===== src/rtl/muldiv_pkg.sv =====
// muldiv_pkg: shared definitions for the multi-cycle mul/div sequencer.
//   ALU control codes of the ops it owns, FSM state encoding, counter width,
//   and a small decode helper for recognising those codes.
package muldiv_pkg;
  localparam logic [3:0] ALU_MUL = 4'b1001;
  localparam logic [3:0] ALU_DIV = 4'b1101;
  localparam logic [3:0] ALU_REM = 4'b1110;

  localparam int MD_XLEN = 32;
  localparam int CNT_W   = $clog2(MD_XLEN);

  typedef enum logic [1:0] {
    IDLE = 2'd0,
    MUL  = 2'd1,
    DIV  = 2'd2,
    DONE = 2'd3
  } state_e;

  function automatic logic is_mdu_op(input logic [3:0] code);
    return (code == ALU_MUL) || (code == ALU_DIV) || (code == ALU_REM);
  endfunction
endpackage


===== src/rtl/muldiv_seq_if.sv =====
// muldiv_seq_if: EX-stage <-> mul/div sequencer handshake.
//   master (EX side): drives start, alu_control_ex, op_a, op_b, flush;
//                     observes stall_req, busy, done, result.
//   slave  (muldiv_seq): the mirror image.
interface muldiv_seq_if
  import muldiv_pkg::*;
#(parameter int XLEN = MD_XLEN);
  logic            start;
  logic [3:0]      alu_control_ex;
  logic [XLEN-1:0] op_a;
  logic [XLEN-1:0] op_b;
  logic            flush;
  logic            stall_req;
  logic            busy;
  logic            done;
  logic [XLEN-1:0] result;

  modport master (output start, alu_control_ex, op_a, op_b, flush,
                  input  stall_req, busy, done, result);
  modport slave  (input  start, alu_control_ex, op_a, op_b, flush,
                  output stall_req, busy, done, result);
endinterface


===== src/rtl/muldiv_seq_div_step.sv =====
// div_step: one restoring-division iteration (combinational).
//   rem_in  : restored partial remainder (always < divisor, so XLEN bits fit)
//   dvd_msb : next dividend bit shifted into the remainder
//   divisor : divisor magnitude
//   rem_out : next restored partial remainder
//   q_bit   : quotient bit produced by this iteration
module div_step
  import muldiv_pkg::*;
#(parameter int XLEN = MD_XLEN)
(
  input  logic [XLEN-1:0] rem_in,
  input  logic            dvd_msb,
  input  logic [XLEN-1:0] divisor,
  output logic [XLEN-1:0] rem_out,
  output logic            q_bit
);
  // Trial subtract needs one extra bit: the shifted remainder can reach 2^XLEN.
  logic [XLEN:0] shifted, diff;

  assign shifted = {rem_in, dvd_msb};
  assign diff    = shifted - {1'b0, divisor};
  assign q_bit   = ~diff[XLEN];
  // When q_bit=0 the shifted value is below the divisor, so its MSB is 0.
  assign rem_out = q_bit ? diff[XLEN-1:0] : shifted[XLEN-1:0];
endmodule


===== src/rtl/muldiv_seq.sv =====
// muldiv_seq: iterative mulw/divw/remw sequencer beside the EX-stage ALU.
//   clk, rst : clock, async active-high reset
//   bus      : muldiv_seq_if.slave (start/alu_control_ex/op_a/op_b/flush in;
//              stall_req/busy/done/result out)
// Works on operand magnitudes, one bit per cycle, then sign-corrects the
// result as it is written on entry to DONE.
module muldiv_seq
  import muldiv_pkg::*;
#(parameter int XLEN = MD_XLEN)
(
  input  logic        clk,
  input  logic        rst,
  muldiv_seq_if.slave bus
);
  localparam int              CW      = $clog2(XLEN);
  localparam logic [XLEN-1:0] MIN_NEG = {1'b1, {(XLEN-1){1'b0}}};
  localparam logic [CW-1:0]   LAST    = CW'(XLEN-1);

  function automatic logic [XLEN-1:0] mag(input logic [XLEN-1:0] v);
    return v[XLEN-1] ? -v : v;
  endfunction

  state_e            state, state_nxt;
  logic [CW-1:0]     cnt;
  logic [2*XLEN-1:0] acc, mcand, acc_nxt;
  logic [XLEN-1:0]   opb_mag;   // multiplier (shifts right) or divisor (static)
  logic [XLEN-1:0]   dvd;       // dividend bits shift out, quotient bits shift in
  logic [XLEN-1:0]   prem, prem_nxt, dvd_nxt;
  logic              q_bit, neg_q, neg_r, is_rem, busy_q;
  logic [XLEN-1:0]   result_q;

  logic            accept, is_div, div_zero, div_ovf, special, last;
  logic [XLEN-1:0] spec_val, mul_lo, mul_fin, div_fin;

  assign accept   = bus.start & (state == IDLE) & is_mdu_op(bus.alu_control_ex) & ~bus.flush;
  assign is_div   = (bus.alu_control_ex == ALU_DIV);
  assign div_zero = (bus.op_b == '0);
  assign div_ovf  = (bus.op_a == MIN_NEG) & (bus.op_b == '1);
  assign special  = (bus.alu_control_ex != ALU_MUL) & (div_zero | div_ovf);
  assign last     = (cnt == LAST);

  // Special cases bypass the iteration and are already final (no sign fixup).
  assign spec_val = div_zero ? (is_div ? '1 : bus.op_a)
                             : (is_div ? bus.op_a : '0);

  assign acc_nxt = acc + (opb_mag[0] ? mcand : '0);

  div_step #(.XLEN(XLEN)) u_div_step (
    .rem_in  (prem),
    .dvd_msb (dvd[XLEN-1]),
    .divisor (opb_mag),
    .rem_out (prem_nxt),
    .q_bit   (q_bit)
  );
  assign dvd_nxt = {dvd[XLEN-2:0], q_bit};

  // Final values use this cycle's step output so result is ready in DONE.
  assign mul_lo  = acc_nxt[XLEN-1:0];
  assign mul_fin = neg_q ? -mul_lo : mul_lo;
  assign div_fin = is_rem ? (neg_r ? -prem_nxt : prem_nxt)
                          : (neg_q ? -dvd_nxt  : dvd_nxt);

  always_comb begin
    state_nxt = state;
    case (state)
      IDLE: if (accept)
              state_nxt = (bus.alu_control_ex == ALU_MUL) ? MUL : (special ? DONE : DIV);
      MUL,
      DIV:  if (bus.flush)  state_nxt = IDLE;
            else if (last)  state_nxt = DONE;
      DONE: state_nxt = IDLE;
      default: state_nxt = IDLE;
    endcase
  end

  always_ff @(posedge clk or posedge rst) begin
    if (rst) begin
      state    <= IDLE;
      busy_q   <= 1'b0;
      cnt      <= '0;
      acc      <= '0;
      mcand    <= '0;
      opb_mag  <= '0;
      dvd      <= '0;
      prem     <= '0;
      neg_q    <= 1'b0;
      neg_r    <= 1'b0;
      is_rem   <= 1'b0;
      result_q <= '0;
    end else begin
      state  <= state_nxt;
      busy_q <= (state_nxt == MUL) || (state_nxt == DIV);
      case (state)
        IDLE: if (accept) begin
          cnt     <= '0;
          acc     <= '0;
          prem    <= '0;
          mcand   <= {{XLEN{1'b0}}, mag(bus.op_a)};
          dvd     <= mag(bus.op_a);
          opb_mag <= mag(bus.op_b);
          neg_q   <= bus.op_a[XLEN-1] ^ bus.op_b[XLEN-1];
          neg_r   <= bus.op_a[XLEN-1];
          is_rem  <= (bus.alu_control_ex == ALU_REM);
          if (special) result_q <= spec_val;
        end
        MUL: begin
          acc     <= acc_nxt;
          mcand   <= mcand << 1;
          opb_mag <= opb_mag >> 1;
          cnt     <= cnt + 1'b1;
          if (last && !bus.flush) result_q <= mul_fin;
        end
        DIV: begin
          prem <= prem_nxt;
          dvd  <= dvd_nxt;
          cnt  <= cnt + 1'b1;
          if (last && !bus.flush) result_q <= div_fin;
        end
        default: ;
      endcase
    end
  end

  assign bus.stall_req = accept | (state == MUL) | (state == DIV);
  assign bus.busy      = busy_q;
  assign bus.done      = (state == DONE);
  assign bus.result    = result_q;
endmodule

===== src/flat_wrapper.sv =====
// flat-port wrapper written by rule: the top's interface ports become plain ports
module muldiv_seq_flat import muldiv_pkg::*;
#(parameter int XLEN = MD_XLEN)
  (clk, rst, bus_start, bus_alu_control_ex, bus_op_a, bus_op_b, bus_flush, bus_stall_req, bus_busy, bus_done, bus_result);
  muldiv_seq_if #(.XLEN(XLEN)) bus_i ();
  input  logic clk;
  input  logic rst;
  input wire logic [$bits(bus_i.start)-1:0] bus_start;
  input wire logic [$bits(bus_i.alu_control_ex)-1:0] bus_alu_control_ex;
  input wire logic [$bits(bus_i.op_a)-1:0] bus_op_a;
  input wire logic [$bits(bus_i.op_b)-1:0] bus_op_b;
  input wire logic [$bits(bus_i.flush)-1:0] bus_flush;
  output wire logic [$bits(bus_i.stall_req)-1:0] bus_stall_req;
  output wire logic [$bits(bus_i.busy)-1:0] bus_busy;
  output wire logic [$bits(bus_i.done)-1:0] bus_done;
  output wire logic [$bits(bus_i.result)-1:0] bus_result;
  assign bus_i.start = bus_start;
  assign bus_i.alu_control_ex = bus_alu_control_ex;
  assign bus_i.op_a = bus_op_a;
  assign bus_i.op_b = bus_op_b;
  assign bus_i.flush = bus_flush;
  assign bus_stall_req = bus_i.stall_req;
  assign bus_busy = bus_i.busy;
  assign bus_done = bus_i.done;
  assign bus_result = bus_i.result;
  muldiv_seq #(.XLEN(XLEN)) u_core (.clk(clk), .rst(rst), .bus(bus_i));
endmodule

===== config.mk =====
export PLATFORM = ihp-sg13g2
export DESIGN_NAME = muldiv_seq_flat
export DESIGN_NICKNAME = d
export VERILOG_FILES = /design/src/rtl/muldiv_pkg.sv /design/src/rtl/muldiv_seq_if.sv /design/src/rtl/muldiv_seq_div_step.sv /design/src/rtl/muldiv_seq.sv /design/src/flat_wrapper.sv
export SDC_FILE = /design/constraint.sdc
export NUM_CORES = 1
export LEC_CHECK = 0
export ABC_AREA = 1
export BUFFER_PORTS_ARGS = -buffer_cell sg13g2_buf_2
export CAP_MARGIN = 10
export CORE_MARGIN = 20
export CORE_UTILIZATION = 45
export DETAILED_ROUTE_END_ITERATION = 12
export PLACE_DENSITY = 0.75
export SKIP_LAST_GASP = 1
export SLEW_MARGIN = 10
export SYNTH_ARGS = -nofsm -noshare
export SYNTH_HDL_FRONTEND = slang
export SYNTH_SLANG_ARGS = --single-unit

===== constraint.sdc =====
create_clock -name clk -period 4.2 [get_ports clk]
set_clock_uncertainty 0.05 [all_clocks]
set_input_delay 0.84 -clock clk [delete_from_list [all_inputs] [get_ports clk]]
set_output_delay 0.84 -clock clk [all_outputs]
set_load 0.05 [all_outputs]

Word level (Yosys, flattened, before mapping). Cells that the tools add are included.

Reduce and logical (&&, ||, !) cells: 17. Equality and inequality tests: 16. Add/sub/neg operators: 8. Mux-type cells: 34. Bitwise logic cells: 11.

Operators with widths (count): two-way mux 32 bit (17); case mux 64 bit (2 select lines) (2); two-way mux 64 bit (3); case mux 32 bit (2 select lines) (3); negator 32 bit (5); case mux 32 bit (3 select lines) (1); adder 64 bit (1); == test 32 bit, second input constant (2); subtractor 33 x 32 -> 33 bit (1); logical NOT 32 bit (1); == test 4 bit, second input constant (3); case mux 5 bit (2 select lines) (1); two-way mux 2 bit (4); != test 2 x 1 -> 1 bit, second input constant (4); AND reduction 2 bit (4); == test 2 bit, second input constant (3); case mux 2 bit (3 select lines) (1); nonzero test 2 bit (3); adder 5 x 1 -> 5 bit, second input constant (1); bitwise AND 1 bit (5); == test 5 bit, second input constant (1); two-way mux 5 bit (1); AND reduction 5 bit (1); == test 2 x 1 -> 1 bit, second input constant (2); 11 further kinds (16).

Output and inout bits: 35. Input bits: 72. Register bits after elaboration: 267. Logic and storage cells: 98.

Depth between registers and ports, before layout.
Depth after elaboration: 10. Depth in mapped cells: 52. Depth with buffers taken out: 50.

By module. From an unflattened synthesis, not the netlist that was laid out.

Cell total of the unflattened synthesis: 2423. Area total of the unflattened synthesis: 29618.6 um^2.

By module, submodules not included: muldiv_seq (instances 1, sequential area each 9944.7 um^2, area each 26309.6 um^2, cells each 2071); div_step (instances 1, sequential area each 0.0 um^2, area each 3309.0 um^2, cells each 352).

Worst setup path after synthesis. OpenSTA, ideal clock, no wires.

Path type: input -> register. Start: in bus_op_b[0]. End: reg u_core.result_q[26] (netlist: u_core.bus.result[26]). Path slack: -0.054 ns. Stages: 42. Data arrival time: 4.079 ns. Path buffers: 4. Library setup time: 0.125 ns. Required time: 4.025 ns. Cell sequence: inv_1 nand3b_1 or2_1 buf_1 nor3_1 nand2_1 or2_1 or2_1 nor2_1 inv_1 nor3_1 nand2_1 nor2_1 inv_1 nor2_1 inv_1 nor3_1 nand2_1 [6 not listed] nor2_1 inv_1 nor2_1 inv_1 nor3_1 nand2_1 nor2_1 nand3_1 buf_1 nand3_1 nand2_1 o21ai_1 nand2b_1 nand2_1 buf_4 buf_4 a221oi_1 a21oi_2.

Word-level cells in the longest chain between the ends: 6. Elaborated cells on any way between the ends: 11. Classes of those cells: eq/ne (2); mux (4); bitwise (3); reduce/logical (2).

Ends and longest elaborated chain: start: declaration (line flat_wrapper.sv:11) `input wire logic [$bits(bus_i.op_b)-1:0] bus_op_b;`; == test 32 bit (line muldiv_seq.sv:38) `assign div_ovf = (bus.op_a == MIN_NEG) & (bus.op_b == '1);`; bitwise AND 1 bit (line muldiv_seq.sv:38); OR 1 bit (line muldiv_seq.sv:39) `assign special = (bus.alu_control_ex != ALU_MUL) & (div_zero | div_ovf);`; bitwise AND 1 bit (line muldiv_seq.sv:39); != test 2 x 1 -> 1 bit (no line); AND reduction 5 bit (no line); end signal: assignment (line muldiv_seq.sv:104) `if (special) result_q <= spec_val;`; end signal: assignment (line muldiv_seq.sv:111) `if (last && !bus.flush) result_q <= mul_fin;`; end signal: assignment (line muldiv_seq.sv:117) `if (last && !bus.flush) result_q <= div_fin;`; end: declaration (line muldiv_seq.sv:30) `logic [XLEN-1:0] result_q;`.

Parallel ways exist; a longest one is shown, timed or not. The select of a mux whose other input is x is not followed. A chain may end at the register's enable or synchronous reset.

Final worst setup path.
Start: reg u_core.opb_mag[0]. End: reg u_core.result_q[31] (netlist: u_core.bus.result[31]).

Word-level cells in the longest chain between the ends: 7. Elaborated cells on any way between the ends: 15. Classes of those cells: add/sub (5); mux (9); bitwise (1).

Ends and longest elaborated chain: start: declaration (line muldiv_seq.sv:26) `logic [XLEN-1:0] opb_mag;`; start signal: assignment (line muldiv_seq.sv:100) `opb_mag <= mag(bus.op_b);`; start signal: assignment (line muldiv_seq.sv:109) `opb_mag <= opb_mag >> 1;`; subtractor 33 x 32 -> 33 bit (line muldiv_seq_div_step.sv:21) `assign diff = shifted - {1'b0, divisor};`; two-way mux 32 bit / inverter 1 bit (equally long branches) (line muldiv_seq_div_step.sv:24, muldiv_seq_div_step.sv:22); negator 32 bit (on tied branches) (line muldiv_seq.sv:60, muldiv_seq.sv:61); two-way mux 32 bit (on tied branches) (line muldiv_seq.sv:60, muldiv_seq.sv:61); two-way mux 32 bit (line muldiv_seq.sv:60) `assign div_fin = is_rem ? (neg_r ? -prem_nxt : prem_nxt)`; two-way mux 32 bit (line muldiv_seq.sv:117); case mux 32 bit (3 select lines) (*) (line muldiv_seq.sv:93) `case (state)`.

Every way passes the cells marked *; elsewhere a longest branch is shown, timed or not. The select of a mux whose other input is x is not followed.

==> flow_summary.ini <==
[global_route]
track_usage_pct = 11.5
grt_pass1_vias = 17700
grt_max_degree = 9
antenna_found_initial = 0
grt_pass1_wl_um = 119000
overflow = 0

[clock_network]
cts_buffers = 31
path_clk_slew_ps = 30
cts.path.max_buffers = 3
postCtsHoldBufs = 0
htree_levels = 2
cts.sinks = 203
cts_tree = done
clk_latency_ps = 310
root_buffer = buf_8

[synthesis]
ys_top_cells_by_area = dfrbpq_1 34%, o21ai_1 12%, nand2_1 9.1%
synth_commonest_cells = 384 x o21ai_1, 367 x nand2_1, 320 x inv_1
synth-seq-area-share_pct = 34.0
synthSimpleGateAreaFrac_pct = 25.2
synth_cells = 2452
synth-xor-area-share_pct = 6.55
synth_area_um2 = 29200
synth_top_area_share_pct = 34.0
synth_nets = 2524
avgSynthCellArea_um2 = 11.9
yosysUniqueCellTypes = 33
ys_seq_elements = 203
ys.flop_type = dfrbpq_1
synth_compound_area_share_pct = 23.4
yosys.area.top_type = dfrbpq_1
synth_most_common_cell = o21ai_1
muxShareOfSynthArea_pct = 0
synth_comb_area_leader = simple AND/OR/NAND/NOR gates
yosys_warnings = 1

[finish]
seqCellArea_um2 = 9940
syn_to_final_growth_pct = 21.5
multi_input_area_um2 = 16600
nFillCells = 3541
nNetsFinal = 3073
stdcell_area_um2 = 35500
antennaDiodeCount = 0
drive_gt1_share_pct = 11.9

[power_and_ir_drop]
p_sw_uw = 3910
p_int_uw = 6220
p_clk_share_pct = 16.8
comb_power_share_pct = 48.0
vdd_drop_max_v = 0.00818
p_leak_uw = 1.95
p_sw_share_pct = 38.6
seq_power_share_pct = 35.2
finalPower_uw = 10100
power.density_nw_per_um2 = 285

[setup_path]
reg2regPathDepth = 48
r2r_end = u_core.bus.result[31]$_DFFE_PP0P_
worstPathRequired_ps = 4340
crit_top_cell = nand2_2
crit_slowest_cell = nand4_1
worstSetupEndpointType = flop
slowest_delay_ps = 200
rr_startpoint = u_core.opb_mag[0]$_DFFE_PP0P_
regToRegSetupSlack_ps = -300
cp_max_fo = 7
start_kind = flop
cp.arrival_ps = 4640
critical_path.startpoint = u_core.opb_mag[0]$_DFFE_PP0P_
critPathKind = flop to flop

[sta]
hold-worst-slack_ps = 244
hold_viol_final = 0
drv_slew = 0
drv_fanout = 0
rsz0062_at_grt = yes
fin_crit_ps = 4500
tightestPinTransition_ps = 513
fin_crit_sh_pct = 107
fin_setup_tns_ps = -4960
max_clock_freq_mhz = 222
setup_viol = 34
slew_headroom_pct = 79.6
fin_ws_ps = -303

[routing]
finalWirelength_um = 79000
route.metal3.wl_um = 33500
vias = 19000
metal4_length_um = 8190
drt.antenna.violating_nets = 0
detail_route.wl_per_cell_um = 26.3
drtIter0Drc = 1561
viasPerCell = 6.33
firstDrtPassIters = 5
drc = 0
drt-metal2-wl_um = 37200

[min_path]
hold_end = u_core.acc[29]$_DFFE_PP0P_
hold_depth = 2
holdCritStartpoint = u_core.acc[29]$_DFFE_PP0P_
worstHoldPathType = flop to flop

[floorplanning]
initial_utilization_pct = 46.1
rows = 66
dieWidth_um = 295
die_h_um = 295
die_area_um2 = 87000
nWellTaps = 0
ios = 107
core-area_um2 = 63500

[placed_design]
place.gp.congestion = 0.567
dp_hpwl_um = 58600
post_dp_cell_area_um2 = 31800
portBuffers = 106

[job]
cap_violations = 0

[status]
violations = setup timing
outcome = complete, but fails checks
## worst max-delay path by stage
| stage | to | depth (start not counted) |
|---|---|---|
| after floorplan | u_core.bus.result[26]$_DFFE_PP0P_ | 44 |
| after global placement | u_core.bus.result[7]$_DFFE_PP0P_ | 44 |
| after detailed placement | u_core.bus.result[26]$_DFFE_PP0P_ | 44 |
| after CTS | u_core.bus.result[30]$_DFFE_PP0P_ | 44 |
| after global routing | u_core.bus.result[18]$_DFFE_PP0P_ | 50 |
| final | u_core.bus.result[31]$_DFFE_PP0P_ | 48 |
## per-stage QoR
| step | util [%] | worst slack (ps) | std cells |
|---|---|---|---|
| finish | 56.0 | -303 | 3002 |
| detailed placement | 50.2 | -437 | 2773 |
| CTS | 54.8 | -31.9 | 2998 |
| global route | 56.0 | -587 | 3002 |
| floorplan | - | 7.79 | 2452 |
| global placement | 50.2 | -361 | 2773 |
## cells in the final DEF (no fill, tap or decap), drive strengths merged
| cell | instances |
|---|---|
| nor2b | 35 |
| nand3b | 16 |
| nand2b | 30 |
| a21oi | 255 |
| and3 | 6 |
| nand4 | 21 |
| inv | 326 |
| and2 | 12 |
| nor3 | 48 |
| nand2 | 399 |
| a22oi | 33 |
| a221oi | 23 |
| nor4 | 6 |
| xnor2 | 94 |
| buf | 721 |
| o21ai | 384 |
| or2 | 4 |
| nand3 | 113 |
| nor2 | 209 |
| xor2 | 38 |
| dfrbpq | 203 |
| a21o | 26 |
## cells by family (layout without fill, tap and decap cells)
family | after synthesis | after routing
compound gates | 721 | 721
xor+xnor | 132 | 132
buf+inv | 497 | 1047
flops | 203 | 203
simple gates | 899 | 899
## power groups by stage
stage | logic, uW | clock network [uW] | registers, uW
after floorplan | 2990 | 0 | 3500
after global placement | 3930 | 0 | 3550
after detailed placement | 4090 | 0 | 3560
after CTS | 4530 | 1690 | 3550
after global routing | 5370 | 1770 | 3600
final | 4860 | 1700 | 3560
## state kept, by name, summed over array words and instances (netlist names)
name,flops
u_core.mcand,32
u_core.bus.result,32
u_core.acc,32
u_core.neg_r,1
u_core.cnt,5
u_core.prem,32
u_core.opb_mag,32
u_core.state,2
u_core.bus.busy,1
u_core.dvd,32
u_core.is_rem,1
u_core.neg_q,1
## final cells by class
type                            count  share of cell area (%)
Multi-Input combinational cell   1752                    46.8
Sequential cell                   203                    28.0
Timing Repair Buffer              687                    15.9
Inverter                          326                    5.24
Clock buffer                       34                    4.04
## critical path: cells and delay by family (launching register included)
| kind | cells | cell delay, ps |
|---|---|---|
| buf+inv | 8 | 690 |
| compound gates | 4 | 490 |
| flops | 1 | 180 |
| simple gates | 35 | 2830 |
| xor+xnor | 1 | 130 |
## what timing repair did
action / in CTS / in global routing
gates resized for setup: 28 / 126
setup buffers: 192 / 52
endpoints found under the setup margin: 32 / 46
pin swaps: 25 / 103
## layer usage
metal | GRT usage (%) | vias up | share of wire, %
Metal5 | 0 | - | 0.12
Metal4 | 1.60 | 24 | 10
Metal3 | 17.6 | 1101 | 42
Metal2 | 28.0 | 8589 | 47
Metal1 | - | 9282 | -
Power figures use the tool's default switching activity.
